**src/rtl/pc_fetch_sequencer_pkg.sv**
```systemverilog
// Shared types and constants for the PC fetch sequencer.
// Contents: sequencer state encoding, next-PC select codes, address width,
// instruction size and a misaligned-target helper.
package pc_fetch_sequencer_pkg;

    localparam int unsigned XLEN        = 32;
    localparam int unsigned INSTR_BYTES = 4;

    typedef enum logic [1:0] {
        ST_BOOT   = 2'd0,
        ST_RUN    = 2'd1,
        ST_FAULT  = 2'd2,
        ST_HALTED = 2'd3
    } state_t;

    // Which value the PC register loads at the next edge.
    typedef enum logic [1:0] {
        SEL_HOLD     = 2'd0,
        SEL_SEQ      = 2'd1,
        SEL_REDIRECT = 2'd2
    } pc_sel_t;

    // Redirect targets must be word aligned.
    function automatic logic is_misaligned(input logic [XLEN-1:0] addr);
        return addr[1:0] != 2'b00;
    endfunction

endpackage

```
**src/rtl/pc_fetch_sequencer_if.sv**
```systemverilog
// Fetch-control bundle between the sequencer and its environment
// (hazard unit, branch resolution, instruction memory, IF/ID register).
//   master: the sequencer (drives imem_req, pc, pc_plus4, if_valid, flush,
//           fault, halted, stall_cycles)
//   slave : the environment (drives stall, redirect, redirect_target, halt,
//           imem_ready)
// CNT_W must match the CNT_W of the sequencer attached to this bundle.
interface pc_fetch_sequencer_if #(
    parameter int unsigned CNT_W = 16
);
    import pc_fetch_sequencer_pkg::*;

    logic             stall;
    logic             redirect;
    logic [XLEN-1:0]  redirect_target;
    logic             halt;
    logic             imem_ready;
    logic             imem_req;
    logic [XLEN-1:0]  pc;
    logic [XLEN-1:0]  pc_plus4;
    logic             if_valid;
    logic             flush;
    logic             fault;
    logic             halted;
    logic [CNT_W-1:0] stall_cycles;

    modport master (
        input  stall, redirect, redirect_target, halt, imem_ready,
        output imem_req, pc, pc_plus4, if_valid, flush, fault, halted,
               stall_cycles
    );

    modport slave (
        output stall, redirect, redirect_target, halt, imem_ready,
        input  imem_req, pc, pc_plus4, if_valid, flush, fault, halted,
               stall_cycles
    );

endinterface

```
**src/rtl/pc_fetch_sequencer_pc_next_select.sv**
```systemverilog
// Combinational next-PC selection.
// Ports:
//   pc              in  current PC
//   redirect_target in  branch/jump target
//   sel             in  decoded next-PC decision
//   pc_plus4        out pc + 4, wrapping modulo 2^32
//   pc_next         out value the PC register loads next
module pc_next_select
    import pc_fetch_sequencer_pkg::*;
(
    input  logic [XLEN-1:0] pc,
    input  logic [XLEN-1:0] redirect_target,
    input  pc_sel_t         sel,
    output logic [XLEN-1:0] pc_plus4,
    output logic [XLEN-1:0] pc_next
);

    assign pc_plus4 = pc + XLEN'(INSTR_BYTES);

    always_comb begin
        pc_next = pc;
        case (sel)
            SEL_SEQ:      pc_next = pc_plus4;
            SEL_REDIRECT: pc_next = redirect_target;
            default:      pc_next = pc;
        endcase
    end

endmodule

```
**src/rtl/pc_fetch_sequencer.sv**
```systemverilog
// Program counter owner and IF-stage fetch sequencer.
// Ports:
//   clk  in  clock, rising edge
//   rst  in  asynchronous active-high reset
//   bus  master side of pc_fetch_sequencer_if (stall/redirect/halt/imem_ready
//        in; imem_req, pc, pc_plus4, if_valid, flush, fault, halted,
//        stall_cycles out)
// imem_req, if_valid, flush and pc_plus4 are combinational; pc, fault,
// halted and stall_cycles come straight from flops.
module pc_fetch_sequencer
    import pc_fetch_sequencer_pkg::*;
#(
    parameter logic [XLEN-1:0] RESET_PC = 32'h0000_0000,
    parameter int unsigned     CNT_W    = 16
) (
    input  logic                 clk,
    input  logic                 rst,
    pc_fetch_sequencer_if.master bus
);

    state_t           state_q;
    logic [XLEN-1:0]  pc_q;
    logic             fault_q;
    logic             halted_q;
    logic [CNT_W-1:0] stall_cnt_q;

    logic             run;
    logic             do_halt;
    logic             do_redirect;
    logic             redirect_ok;
    logic             redirect_bad;
    logic             do_stall;
    logic             do_fetch;
    logic             fetch_accept;
    pc_sel_t          pc_sel;
    logic [XLEN-1:0]  pc_next;
    logic [XLEN-1:0]  pc_plus4;

    // Per-cycle decision in RUN: halt > redirect > stall > sequential fetch.
    always_comb begin
        run          = (state_q == ST_RUN);
        do_halt      = run && bus.halt;
        do_redirect  = run && !bus.halt && bus.redirect;
        redirect_ok  = do_redirect && !is_misaligned(bus.redirect_target);
        redirect_bad = do_redirect &&  is_misaligned(bus.redirect_target);
        do_stall     = run && !bus.halt && !bus.redirect && bus.stall;
        do_fetch     = run && !bus.halt && !bus.redirect && !bus.stall;
        fetch_accept = do_fetch && bus.imem_ready;
        pc_sel       = SEL_HOLD;
        if (redirect_ok) begin
            pc_sel = SEL_REDIRECT;
        end else if (fetch_accept) begin
            pc_sel = SEL_SEQ;
        end
    end

    pc_next_select u_next (
        .pc              (pc_q),
        .redirect_target (bus.redirect_target),
        .sel             (pc_sel),
        .pc_plus4        (pc_plus4),
        .pc_next         (pc_next)
    );

    // State, PC, sticky fault, halted flag and saturating stall counter.
    always_ff @(posedge clk or posedge rst) begin
        if (rst) begin
            state_q     <= ST_BOOT;
            pc_q        <= RESET_PC;
            fault_q     <= 1'b0;
            halted_q    <= 1'b0;
            stall_cnt_q <= '0;
        end else begin
            pc_q <= pc_next;
            case (state_q)
                ST_BOOT: state_q <= ST_RUN;
                ST_RUN: begin
                    if (do_halt) begin
                        state_q  <= ST_HALTED;
                        halted_q <= 1'b1;
                    end else if (redirect_bad) begin
                        state_q <= ST_FAULT;
                        fault_q <= 1'b1;
                    end
                    if (do_stall && (stall_cnt_q != {CNT_W{1'b1}})) begin
                        stall_cnt_q <= stall_cnt_q + CNT_W'(1);
                    end
                end
                default: state_q <= state_q;
            endcase
        end
    end

    assign bus.imem_req     = do_fetch;
    assign bus.if_valid     = fetch_accept;
    assign bus.flush        = do_redirect;
    assign bus.pc           = pc_q;
    assign bus.pc_plus4     = pc_plus4;
    assign bus.fault        = fault_q;
    assign bus.halted       = halted_q;
    assign bus.stall_cycles = stall_cnt_q;

endmodule
```
**src/flat_wrapper.sv**
```systemverilog
// flat-port wrapper written by rule: the top's interface ports become plain ports
module pc_fetch_sequencer_flat import pc_fetch_sequencer_pkg::*;
#(
    parameter logic [XLEN-1:0] RESET_PC = 32'h0000_0000,
    parameter int unsigned     CNT_W    = 16
)
  (clk, rst, bus_stall, bus_redirect, bus_redirect_target, bus_halt, bus_imem_ready, bus_imem_req, bus_pc, bus_pc_plus4, bus_if_valid, bus_flush, bus_fault, bus_halted, bus_stall_cycles);
  pc_fetch_sequencer_if #(.CNT_W(CNT_W)) bus_i ();
  input  logic clk;
  input  logic rst;
  input wire logic [$bits(bus_i.stall)-1:0] bus_stall;
  input wire logic [$bits(bus_i.redirect)-1:0] bus_redirect;
  input wire logic [$bits(bus_i.redirect_target)-1:0] bus_redirect_target;
  input wire logic [$bits(bus_i.halt)-1:0] bus_halt;
  input wire logic [$bits(bus_i.imem_ready)-1:0] bus_imem_ready;
  output wire logic [$bits(bus_i.imem_req)-1:0] bus_imem_req;
  output wire logic [$bits(bus_i.pc)-1:0] bus_pc;
  output wire logic [$bits(bus_i.pc_plus4)-1:0] bus_pc_plus4;
  output wire logic [$bits(bus_i.if_valid)-1:0] bus_if_valid;
  output wire logic [$bits(bus_i.flush)-1:0] bus_flush;
  output wire logic [$bits(bus_i.fault)-1:0] bus_fault;
  output wire logic [$bits(bus_i.halted)-1:0] bus_halted;
  output wire logic [$bits(bus_i.stall_cycles)-1:0] bus_stall_cycles;
  assign bus_i.stall = bus_stall;
  assign bus_i.redirect = bus_redirect;
  assign bus_i.redirect_target = bus_redirect_target;
  assign bus_i.halt = bus_halt;
  assign bus_i.imem_ready = bus_imem_ready;
  assign bus_imem_req = bus_i.imem_req;
  assign bus_pc = bus_i.pc;
  assign bus_pc_plus4 = bus_i.pc_plus4;
  assign bus_if_valid = bus_i.if_valid;
  assign bus_flush = bus_i.flush;
  assign bus_fault = bus_i.fault;
  assign bus_halted = bus_i.halted;
  assign bus_stall_cycles = bus_i.stall_cycles;
  pc_fetch_sequencer #(.RESET_PC(RESET_PC), .CNT_W(CNT_W)) u_core (.clk(clk), .rst(rst), .bus(bus_i));
endmodule
```
**config.mk**
```make
export PLATFORM = ihp-sg13g2
export DESIGN_NAME = pc_fetch_sequencer_flat
export DESIGN_NICKNAME = d
export VERILOG_FILES = /design/src/rtl/pc_fetch_sequencer_pkg.sv /design/src/rtl/pc_fetch_sequencer_if.sv /design/src/rtl/pc_fetch_sequencer_pc_next_select.sv /design/src/rtl/pc_fetch_sequencer.sv /design/src/flat_wrapper.sv
export SDC_FILE = /design/constraint.sdc
export NUM_CORES = 1
export LEC_CHECK = 0
export ABC_AREA = 1
export BUFFER_PORTS_ARGS = -buffer_cell sg13g2_buf_2
export CORE_ASPECT_RATIO = 0.5
export CORE_MARGIN = 20
export CORE_UTILIZATION = 35
export DETAILED_ROUTE_END_ITERATION = 12
export PLACE_DENSITY = 0.75
export SLEW_MARGIN = 15
export SYNTH_ARGS = -nofsm -noshare
export SYNTH_HDL_FRONTEND = slang
export SYNTH_SLANG_ARGS = --single-unit
```
**constraint.sdc**
```tcl
create_clock -name clk -period 2.6 [get_ports clk]
set_clock_uncertainty 0.2 [all_clocks]
set_input_delay 0 -clock clk [delete_from_list [all_inputs] [get_ports clk]]
set_output_delay 0 -clock clk [all_outputs]
set_load 0.01 [all_outputs]
```
==> results of run 1 <==
## worst max path at each step
stage	startpoint	endpoint	cells past startpoint
after CTS	u_core.bus.pc[2]	bus_pc_plus4[31]	14
after floorplan	u_core.bus.pc[2]	u_core.bus.pc[31]	14
after global routing	u_core.bus.pc[2]	bus_pc_plus4[31]	15
final	u_core.bus.pc[2]	bus_pc_plus4[31]	15
after detailed placement	u_core.bus.pc[2]	u_core.bus.pc[31]	14
after global placement	u_core.bus.pc[2]	u_core.bus.pc[31]	14
## layout by cell type (no fill, tap or decap), drive strengths merged, types with 4 or more instances in the layout
cell type    count
nand2b           4
nand4            5
xor2             6
nor2            26
o21ai           28
inv             73
nor3            11
a21oi            9
xnor2           27
and2             5
buf            167
tielo            4
dlygate4sd3     41
a22oi           24
nand2           22
dfrbpq          50
a221oi           4
nand3           10
nor2b            4
## layout make-up
cell class / count / area (sq um) / share of cell area [%]
tie: 4 / 29.0 / 0.410
timing repair buffer: 199 / 2050 / 28.9
sequential: 50 / 2450 / 34.7
clock buffer: 9 / 212 / 3.00
inverter: 67 / 370 / 5.23
clock inverter: 6 / 32.7 / 0.462
multi-input combinational: 188 / 1930 / 27.3
## timing repair
| action | in CTS | in global routing |
|---|---|---|
| gates resized for setup | 0 | 5 |
| setup endpoints to repair | 2 | 9 |
| hold buffers | 41 | 0 |
| pin swaps | 1 | 11 |
| setup buffers | 1 | 18 |
| hold endpoints to repair | 41 | 0 |
## stage by stage
| step | TNS, ps | hold WS [ps] | worst slack [ps] |
|---|---|---|---|
| floorplan | 0 | -156 | 129 |
| global placement | 0 | -13.5 | 200 |
| detailed placement | 0 | -15.1 | 106 |
| CTS | 0 | 21.4 | 24.5 |
| global route | -653 | 63.8 | -181 |
| finish | 0 | 19.4 | 15.8 |
## synthesized netlist by cell type
| cell type | count | area [sq um] |
|---|---|---|
| or2_1 | 1 | 9.07 |
| a221oi_1 | 4 | 58.1 |
| o21ai_1 | 28 | 254 |
| tielo | 1 | 7.26 |
| and4_1 | 1 | 14.5 |
| a22oi_1 | 24 | 260 |
| nor3_1 | 6 | 54.4 |
| nor4_1 | 1 | 10.9 |
| nor2b_1 | 4 | 36.3 |
| nand2_2 | 1 | 10.9 |
| nand3_1 | 10 | 90.7 |
| nor3_2 | 5 | 81.6 |
| nand2_1 | 21 | 152 |
| buf_4 | 2 | 29.0 |
| xnor2_1 | 27 | 392 |
| a21oi_1 | 9 | 81.6 |
| dfrbpq_1 | 50 | 2450 |
| nor2_1 | 26 | 189 |
| nand2b_1 | 3 | 27.2 |
| nand2b_2 | 1 | 14.5 |
| inv_1 | 65 | 354 |
| buf_1 | 10 | 72.6 |
| xor2_1 | 6 | 87.1 |
| inv_2 | 2 | 14.5 |
| and2_1 | 5 | 45.4 |
| nand4_1 | 5 | 54.4 |
## tightest hold or removal path, stage by stage
cell     delay [ps]
buf_2            50
nand2_1         160
nor2_1           90
nor3_1           50
## cell families (layout without fill, tap and decap cells)
| logic type | count (synthesis) | in the layout | synth area share, % |
|---|---|---|---|
| and+or+nand+nor | 90 | 90 | 16.3 |
| other | 1 | 4 | 0.150 |
| DFF | 50 | 50 | 50.5 |
| buffers and inverters | 79 | 281 | 9.69 |
| xor gates and xnor gates | 33 | 33 | 9.87 |
| AOI/OAI and AO/OA | 65 | 65 | 13.5 |
## layer usage
layer | GRT usage (%) | wire (um)
Metal2 | 18.6 | 7570
Metal3 | 8.68 | 4540
Metal4 | 0.104 | 602
Metal5 | 0 | 0
## report_power, final
group	switching [uW]	total, uW	internal (uW)
registers	14.1	1050	1030
logic	64.1	148	83.3
clock network	189	451	262
## sequential cells by signal (all words and copies together), names as in the netlist
name,count
u_core.bus.stall_cycles,16
u_core.bus.fault,1
u_core.state_q,2
u_core.bus.pc,30
u_core.bus.halted,1
==> results.yml, run 1 <==
critical_path:
  cpMaxStageDelayCell: "dfrbpq_2"
  cp-end-kind: "primary output"
  critPathBufInv: 2
  regToRegStartpoint: "u_core.bus.pc[2]"
  path_max_fanout: 5
  reg2regPathDepth: 16
  max_stage_delay_ps: 200
  crit_type: "reg -> out"
  cp-start-kind: "flip-flop"
  crit_chain: "nand2_2 -> nor3_2 -> nand4_1 -> nor3_2 -> nand4_1 -> nor3_2 -> nand4_1 -> buf_2 -> nor3_2 -> nand4_1 -> nor3_2 -> nand3_1 -> nand2b_2 -> and2_1 -> buf_2"
  crit_family: "simple AND/OR/NAND/NOR gates"
  worstPathRequired_ps: 2400
  critPathArrivalTime_ps: 2380
  cp_common_cell: "nor3_2"
  reg2reg_to: "u_core.bus.pc[30]"
  worst-r2r-setup-slack_ps: 60
floorplanning:
  die_h_um: 123
  initial_core_util_pct: 36.8
  fp-row-count: 21
  io_pins: 123
  core-area_sq_mm: 0.0132
  dieArea_sq_mm: 0.0255
  die_x_um: 207
  tapCellCount: 0
route:
  post_drt_via_cell_ratio: 5.39
  first_pass_iters: 4
  vias: 2817
  wl_per_cell_um: 24.3
  ant_nets: 0
  drt_wl_total_um: 12700
  drc_errors: 0
  drt_first_iter_violations: 144
clock_network:
  clk_latency_ps: 170
  cts_tree: "built"
  clkSlewWorstSetupHoldPaths_ps: 30
  cts_htree_levels: 3
  cts_buffers: 9
  cts_root_buf: "buf_8"
  cts.sinks: 50
  clockBufferDepth: 2
min_path:
  holdCritStartpoint: "bus_imem_ready"
  hold_class: "in -> reg"
  holdPathEnd: "u_core.bus.pc[3]"
  min_path_cells: 4
synth:
  syn_area_sq_mm: 0.00485
  synth_cells: 318
  ys_ff_latch: 50
  syn_avg_cell_area_sq_um: 15.3
  ys_types: 26
  ys.warnings.count: 1
  ys_seq_area_share_pct: 50.5
grt:
  grt_overflow: 0
  grt_pass1_wl_um: 19300
  grt_max_degree: 9
  grtUsageTotal_pct: 6.57
  antenna_found_initial: 0
  grt_pass1_vias: 2804
flow_run:
  max-cap-violations: 0
power_and_ir_drop:
  p_total_uw: 1640
  ir_drop_uv: 1840
  p_per_area_mw_per_mm2: 232
  leakagePower_uw: 0.436
cells_and_area:
  drive_above_1_share_pct: 27.0
  layout.nets: 557
  antenna_cells: 0
  area_delta_synth_final_pct: 45.8
  fill_cells: 723
  layoutNonFillerInstCount: 523
  final_area_sq_mm: 0.00707
  finish.utilization_pct: 53.6
placed_design:
  dpl_cell_area_sq_mm: 0.00599
  dpl.cell_count: 448
  numPortBuffers: 118
  dpl.hpwl_um: 9770
  gp_congestion: 0.479
sta:
  drv_fanout: 0
  min_period_ps: 2580
  max_freq_mhz: 387
  period_share_pct: 99.4
  maxSlewHeadroom_pct: 87.5
  finalMaxSlewViolations: 0
  setup_viol: 0
  rsz0062_at_grt: "true"
  worstMarginPinSlew_ps: 313
  finalHoldViolCount: 0
status:
  status: "complete, no violations"
Note: power is estimated with default switching activity, not from simulation.
==> run 2: changes to the inputs <==
Settings changed: ABC_AREA 1 to 0, CELL_PAD_IN_SITES_DETAIL_PLACEMENT from default to 1, CELL_PAD_IN_SITES_GLOBAL_PLACEMENT from default to 1, PLACE_DENSITY 0.75 to 0.89.
==> run 2 against run 1 <==
- first-iteration DRC count up 63%
- maximum frequency up 7.9%
- global-route usage up 1.8 points
- combinational power down 26%
- sequential share of layout area down 2.5 points
- final cell count up 5.4%
- die area up 12%
- non-clock buffer count down 14
- wire length up 43%
- critical path type unchanged
- largest cell class is now multi-input combinational cells
==> results.yml, run 2 <==
synth:
  synth_cells: 369
  syn_avg_cell_area_sq_um: 15.2
  synth_top_cell_by_area: "dfrbpq_1"
  ys.warnings.count: 1
  ys_seq_area_share_pct: 43.6
  syn_area_sq_mm: 0.00562
  ys_ff_latch: 50
  synth_top_area_share_pct: 43.6
  synthFlopType: "dfrbpq_1"
  synth.area.top_cells: "dfrbpq_1, xnor2_1, nand3_1"
  ys_types: 33
  ys_top_cells_by_count: "dfrbpq_1, nand3_1, nand2_1"
  yosysMostFrequentCell: "dfrbpq_1"
route:
  dr_wl_metal3_um: 6550
  first_pass_iters: 4
  wl_metal4_um: 602
  vias: 3505
  drt_wl_total_um: 18100
  drt_first_iter_violations: 234
  wl_metal2_um: 10900
  ant_nets: 0
  wl_per_cell_um: 32.9
  drc_errors: 0
  post_drt_via_cell_ratio: 6.36
floorplanning:
  core-area_sq_mm: 0.0149
  fp-row-count: 22
  initial_core_util_pct: 37.8
  die_h_um: 130
  io_pins: 123
  dieArea_sq_mm: 0.0284
  die_x_um: 219
  tapCellCount: 0
clock_network:
  cts_root_buf: "buf_8"
  clkSlewWorstSetupHoldPaths_ps: 30
  cts_tree: "built"
  clk_latency_ps: 180
  cts.sinks: 50
  clockBufferDepth: 2
  cts_buffers: 9
  cts_htree_levels: 3
placed_design:
  gp_congestion: 0.517
  numPortBuffers: 118
  dpl.hpwl_um: 12300
cells_and_area:
  drive_above_1_share_pct: 23.8
  layout.nets: 585
  layout_common_cells: "buf_2, dfrbpq_1, nand3_1"
  fill_cells: 1027
  largest_reg_flops: 30
  area_delta_synth_final_pct: 35.3
  final_common_cell: "buf_2"
  antenna_cells: 0
  multi_input_area_sq_mm: 0.00284
  regArea_sq_mm: 0.00245
sta:
  drv_fanout: 0
  setup_viol: 0
  finalHoldViolCount: 0
  period_share_pct: 92.1
  maxSlewHeadroom_pct: 80.2
  max_freq_mhz: 417
  finalSetupTns_ps: 0
  min_period_ps: 2400
  rsz0062_at_grt: "false"
  finalMaxSlewViolations: 0
  worstMarginPinSlew_ps: 497
grt:
  antenna_found_initial: 0
  grtUsageTotal_pct: 8.35
  grt_pass1_wl_um: 27500
  grt_pass1_vias: 3657
  grt_overflow: 0
  grt_max_degree: 9
critical_path:
  cp-end-kind: "primary output"
  critPathArrivalTime_ps: 2200
  worstPathRequired_ps: 2400
  path_max_fanout: 8
  crit_type: "reg -> out"
  cp-start-kind: "flip-flop"
power_and_ir_drop:
  p_per_area_mw_per_mm2: 213
  leakagePower_uw: 0.446
  p_total_uw: 1620
  ir_drop_uv: 1860
min_path:
  hold_class: "in -> reg"
status:
  status: "complete, no violations"
flow_run:
  max-cap-violations: 0
==> run 2: changes by cell type after synthesis, moves of 6 or more <==
cell,change
inv_1,-39
nand3_1,+33
nand2_1,+13
nand4_1,+10
or3_1,+10
o21ai_1,-9
nor4_1,+6
xor2_1,+6
==> run 2: metal layers <==
layer | part of all wire (%) | global-route usage, %
Metal5 | 0.25 | 0
Metal4 | 3.3 | 0.383
Metal3 | 36 | 10.9
Metal2 | 60 | 23.6
==> run 2: layout make-up <==
| cell class | instances | share of cell area, % |
|---|---|---|
| clock buffer | 9 | 2.79 |
| clock inverter | 6 | 0.429 |
| inverter | 26 | 1.86 |
| multi-input combinational | 271 | 37.3 |
| sequential | 50 | 32.2 |
| tie | 4 | 0.382 |
| timing repair buffer | 185 | 25.0 |
==> run 2: logic make-up after synthesis <==
family	synth area share, %
multiplexers	1.29
other	0.129
flip-flops	43.6
AND/OR/NAND/NOR	28.1
buffers and inverters	5.78
AO/OA/AOI/OAI	10.1
XOR/XNOR	11.1
==> run 2: final timing paths <==
kind	start	to	slack, ps	cells past startpoint
setup / recovery	u_core.bus.pc[3]	bus_pc_plus4[29]	200	7
hold / removal	bus_imem_ready	u_core.bus.pc[3]	60	5
setup reg to reg	u_core.bus.pc[3]	u_core.bus.pc[31]	320	6
hold reg to reg	u_core.bus.stall_cycles[3]	u_core.bus.stall_cycles[3]	100	1
max in group asynchronous	rst	u_core.bus.pc[8]	1120	6
min in group asynchronous	rst	u_core.bus.pc[24]	320	3
==> run 2: metrics by stage <==
| stage | hold slack [ps] | util (%) | instances | cell area (sq um) | setup WS, ps |
|---|---|---|---|---|---|
| floorplan | -159 | - | 372 | 5640 | 1070 |
| global placement | -17.8 | 45.3 | 498 | 6740 | 625 |
| detailed placement | -11.6 | 45.3 | 498 | 6740 | 456 |
| CTS | 54.6 | 51.1 | 551 | 7610 | 292 |
| global route | 70.7 | 51.1 | 551 | 7610 | 35.3 |
| finish | 64.2 | 51.1 | 551 | 7610 | 205 |
==> run 2: critical path: stages, from the launching register on <==
cell and delay [ps]:
dfrbpq_1 260, nand3_1 340, nor4_2 510, nand4_1 360, buf_1 220, nor2_1 100, xor2_1 130, buf_2 110
==> run 2: power by group <==
group / internal (uW) / switching, uW
Combinational: 63.1 / 46.9
Sequential: 1030 / 9.20
Clock: 262 / 209
==> run 2: what timing repair did <==
action | 4_1_cts | 5_1_grt
hold buffers | 38 | 0
resized for setup | 0 | 0
setup buffers | 0 | 0
hold endpoints to repair | 45 | 0
==> run 3: changes to the inputs <==
Settings changed: REMOVE_ABC_BUFFERS from default to 1.
==> run 3 against run 2 <==
- global-route usage down 0.63 points
- flip-flop and latch count unchanged
- power hardly changed
- combinational power is essentially flat
- via count shrank 2.6%
- count of clock-buffer cells in the layout stayed put
- final cell count increased by 0.18%
- non-clock buffer count grew 1
- critical path depth stayed put
- setup slack improved by 250 ps
- critical path type unchanged
- largest cell class unchanged
- largest power group unchanged
==> results.yml, run 3 (synthesis gave the netlist of run 2 again) <==
status:
  status: "complete, no violations"
critical_path:
  worst-r2r-setup-slack_ps: 590
  regToRegStartpoint: "u_core.bus.pc[3]"
  crit_chain: "nand3_1 -> nor4_2 -> nand4_1 -> buf_1 -> nor2_1 -> xor2_1 -> buf_2"
  cpMaxStageDelayCell: "nand4_1"
  crit_family: "simple AND/OR/NAND/NOR gates"
  reg2reg_to: "u_core.bus.pc[22]"
  worstPathRequired_ps: 2400
  crit_type: "reg -> out"
  cp-start-kind: "flip-flop"
  critPathBufInv: 2
  cp-end-kind: "primary output"
  max_stage_delay_ps: 370
  path_max_fanout: 7
  critPathArrivalTime_ps: 1950
  reg2regPathDepth: 7
grt:
  antenna_found_initial: 0
  grt_max_degree: 9
  grtUsageTotal_pct: 7.73
  grt_pass1_wl_um: 25600
  grt_pass1_vias: 3503
  grt_overflow: 0
flow_run:
  max-cap-violations: 0
clock_network:
  cts_hold_buf: 37
  clk_latency_ps: 180
  cts_tree: "built"
  cts_buffers: 9
  clkSlewWorstSetupHoldPaths_ps: 30
  cts_htree_levels: 3
  cts.sinks: 50
  clockBufferDepth: 2
  post-cts-setup-buffers: 0
  ctsResizeCount: 0
  cts_root_buf: "buf_8"
min_path:
  min_path_cells: 5
  holdCritStartpoint: "bus_imem_ready"
  holdPathEnd: "u_core.bus.pc[30]"
  hold_class: "in -> reg"
cells_and_area:
  area_delta_synth_final_pct: 35.3
  finish.utilization_pct: 51.1
  final_common_cell: "buf_2"
  largest_reg_flops: 30
  layout_common_cells: "buf_2, dfrbpq_1, nand3_1"
  antenna_cells: 0
  layoutNonFillerInstCount: 552
  drive_above_1_share_pct: 23.7
  layout.nets: 586
route:
  ant_nets: 0
  drt_wl_total_um: 16800
  vias: 3415
  wl_metal2_um: 9900
  wl_per_cell_um: 30.5
  first_pass_iters: 4
  wl_metal4_um: 535
  drt_first_iter_violations: 171
  post_drt_via_cell_ratio: 6.19
  drc_errors: 0
  dr_wl_metal3_um: 6390
placed_design:
  numPortBuffers: 118
  gp_congestion: 0.521
  dpl.cell_count: 500
  dpl.hpwl_um: 12400
floorplanning:
  die_h_um: 130
  tapCellCount: 0
  io_pins: 123
  fp-row-count: 22
  die_x_um: 219
  core-area_sq_mm: 0.0149
  initial_core_util_pct: 37.8
  dieArea_sq_mm: 0.0284
sta:
  maxSlewHeadroom_pct: 78.8
  finalMaxSlewViolations: 0
  max_freq_mhz: 466
  rsz0062_at_grt: "false"
  setup_viol: 0
  drv_fanout: 0
  min_period_ps: 2150
  finalHoldViolCount: 0
  worstMarginPinSlew_ps: 531
  period_share_pct: 82.5
power_and_ir_drop:
  pwr-share-comb_pct: 6.6
  seqPwrFrac_pct: 64.1
  p_int_uw: 1360
  power_switching_uw: 266
  p_per_area_mw_per_mm2: 213
  clockPowerShare_pct: 29.3
  switching_share_pct: 16.4
  ir_drop_uv: 3070
  leakagePower_uw: 0.450
## run 3: changes by cell type in the layout (fill, tap and decap cells not counted)
cell,change
buf_1,+2
dlygate4sd3_1,-1
## run 3: tightest hold or removal path, delay by kind of cell
family	cells	cell delay, ps
AND/OR/NAND/NOR	3	220
buffers and inverters	2	190
## run 3: cell type report
class	instances	area [sq um]
Tie cell	4	29.0
Inverter	26	142
Fill cell	1037	7280
Sequential cell	50	2450
Clock buffer	9	212
Timing Repair Buffer	186	1900
Multi-Input combinational cell	271	2840
Clock inverter	6	32.7
## run 3: power groups by stage
stage / Sequential [uW] / Combinational [uW] / Clock, uW
2_1_floorplan: 1050 / 24.5 / 0
4_1_cts: 1040 / 106 / 479
3_3_place_gp: 1050 / 69.8 / 0
5_1_grt: 1040 / 115 / 514
3_5_place_dp: 1050 / 71.1 / 0
6_report: 1040 / 107 / 475
## run 3: metal layers
layer | up-vias | GRT usage [%] | share of wire, %
Metal2 | 1642 | 21.6 | 59
Metal4 | 0 | 0.276 | 3.2
Metal3 | 91 | 10.3 | 38
Metal5 | - | 0 | 0
Metal1 | 1682 | - | -
## run 3: metrics by stage
step	power [uW]	setup TNS (ps)	instance area, sq um	hold WS, ps	setup slack, ps
after floorplan	1080	-3650	5460	-159	-208
after global routing	1670	0	7600	93.2	278
after CTS	1620	0	7600	47.7	425
final	1620	0	7600	71.9	454
after global placement	1120	0	6760	-13.2	673
after detailed placement	1120	0	6760	-9.80	599
## run 3: worst max path at each step
stage	start	depth (start not counted)	endpoint
floorplan	u_core.state_q[0]	6	u_core.bus.pc[30]
global placement	u_core.bus.pc[3]	6	u_core.bus.pc[29]
detailed placement	u_core.bus.pc[3]	6	u_core.bus.pc[29]
CTS	u_core.bus.pc[3]	7	bus_pc_plus4[29]
global route	u_core.bus.pc[3]	7	bus_pc_plus4[29]
finish	u_core.bus.pc[3]	7	bus_pc_plus4[29]
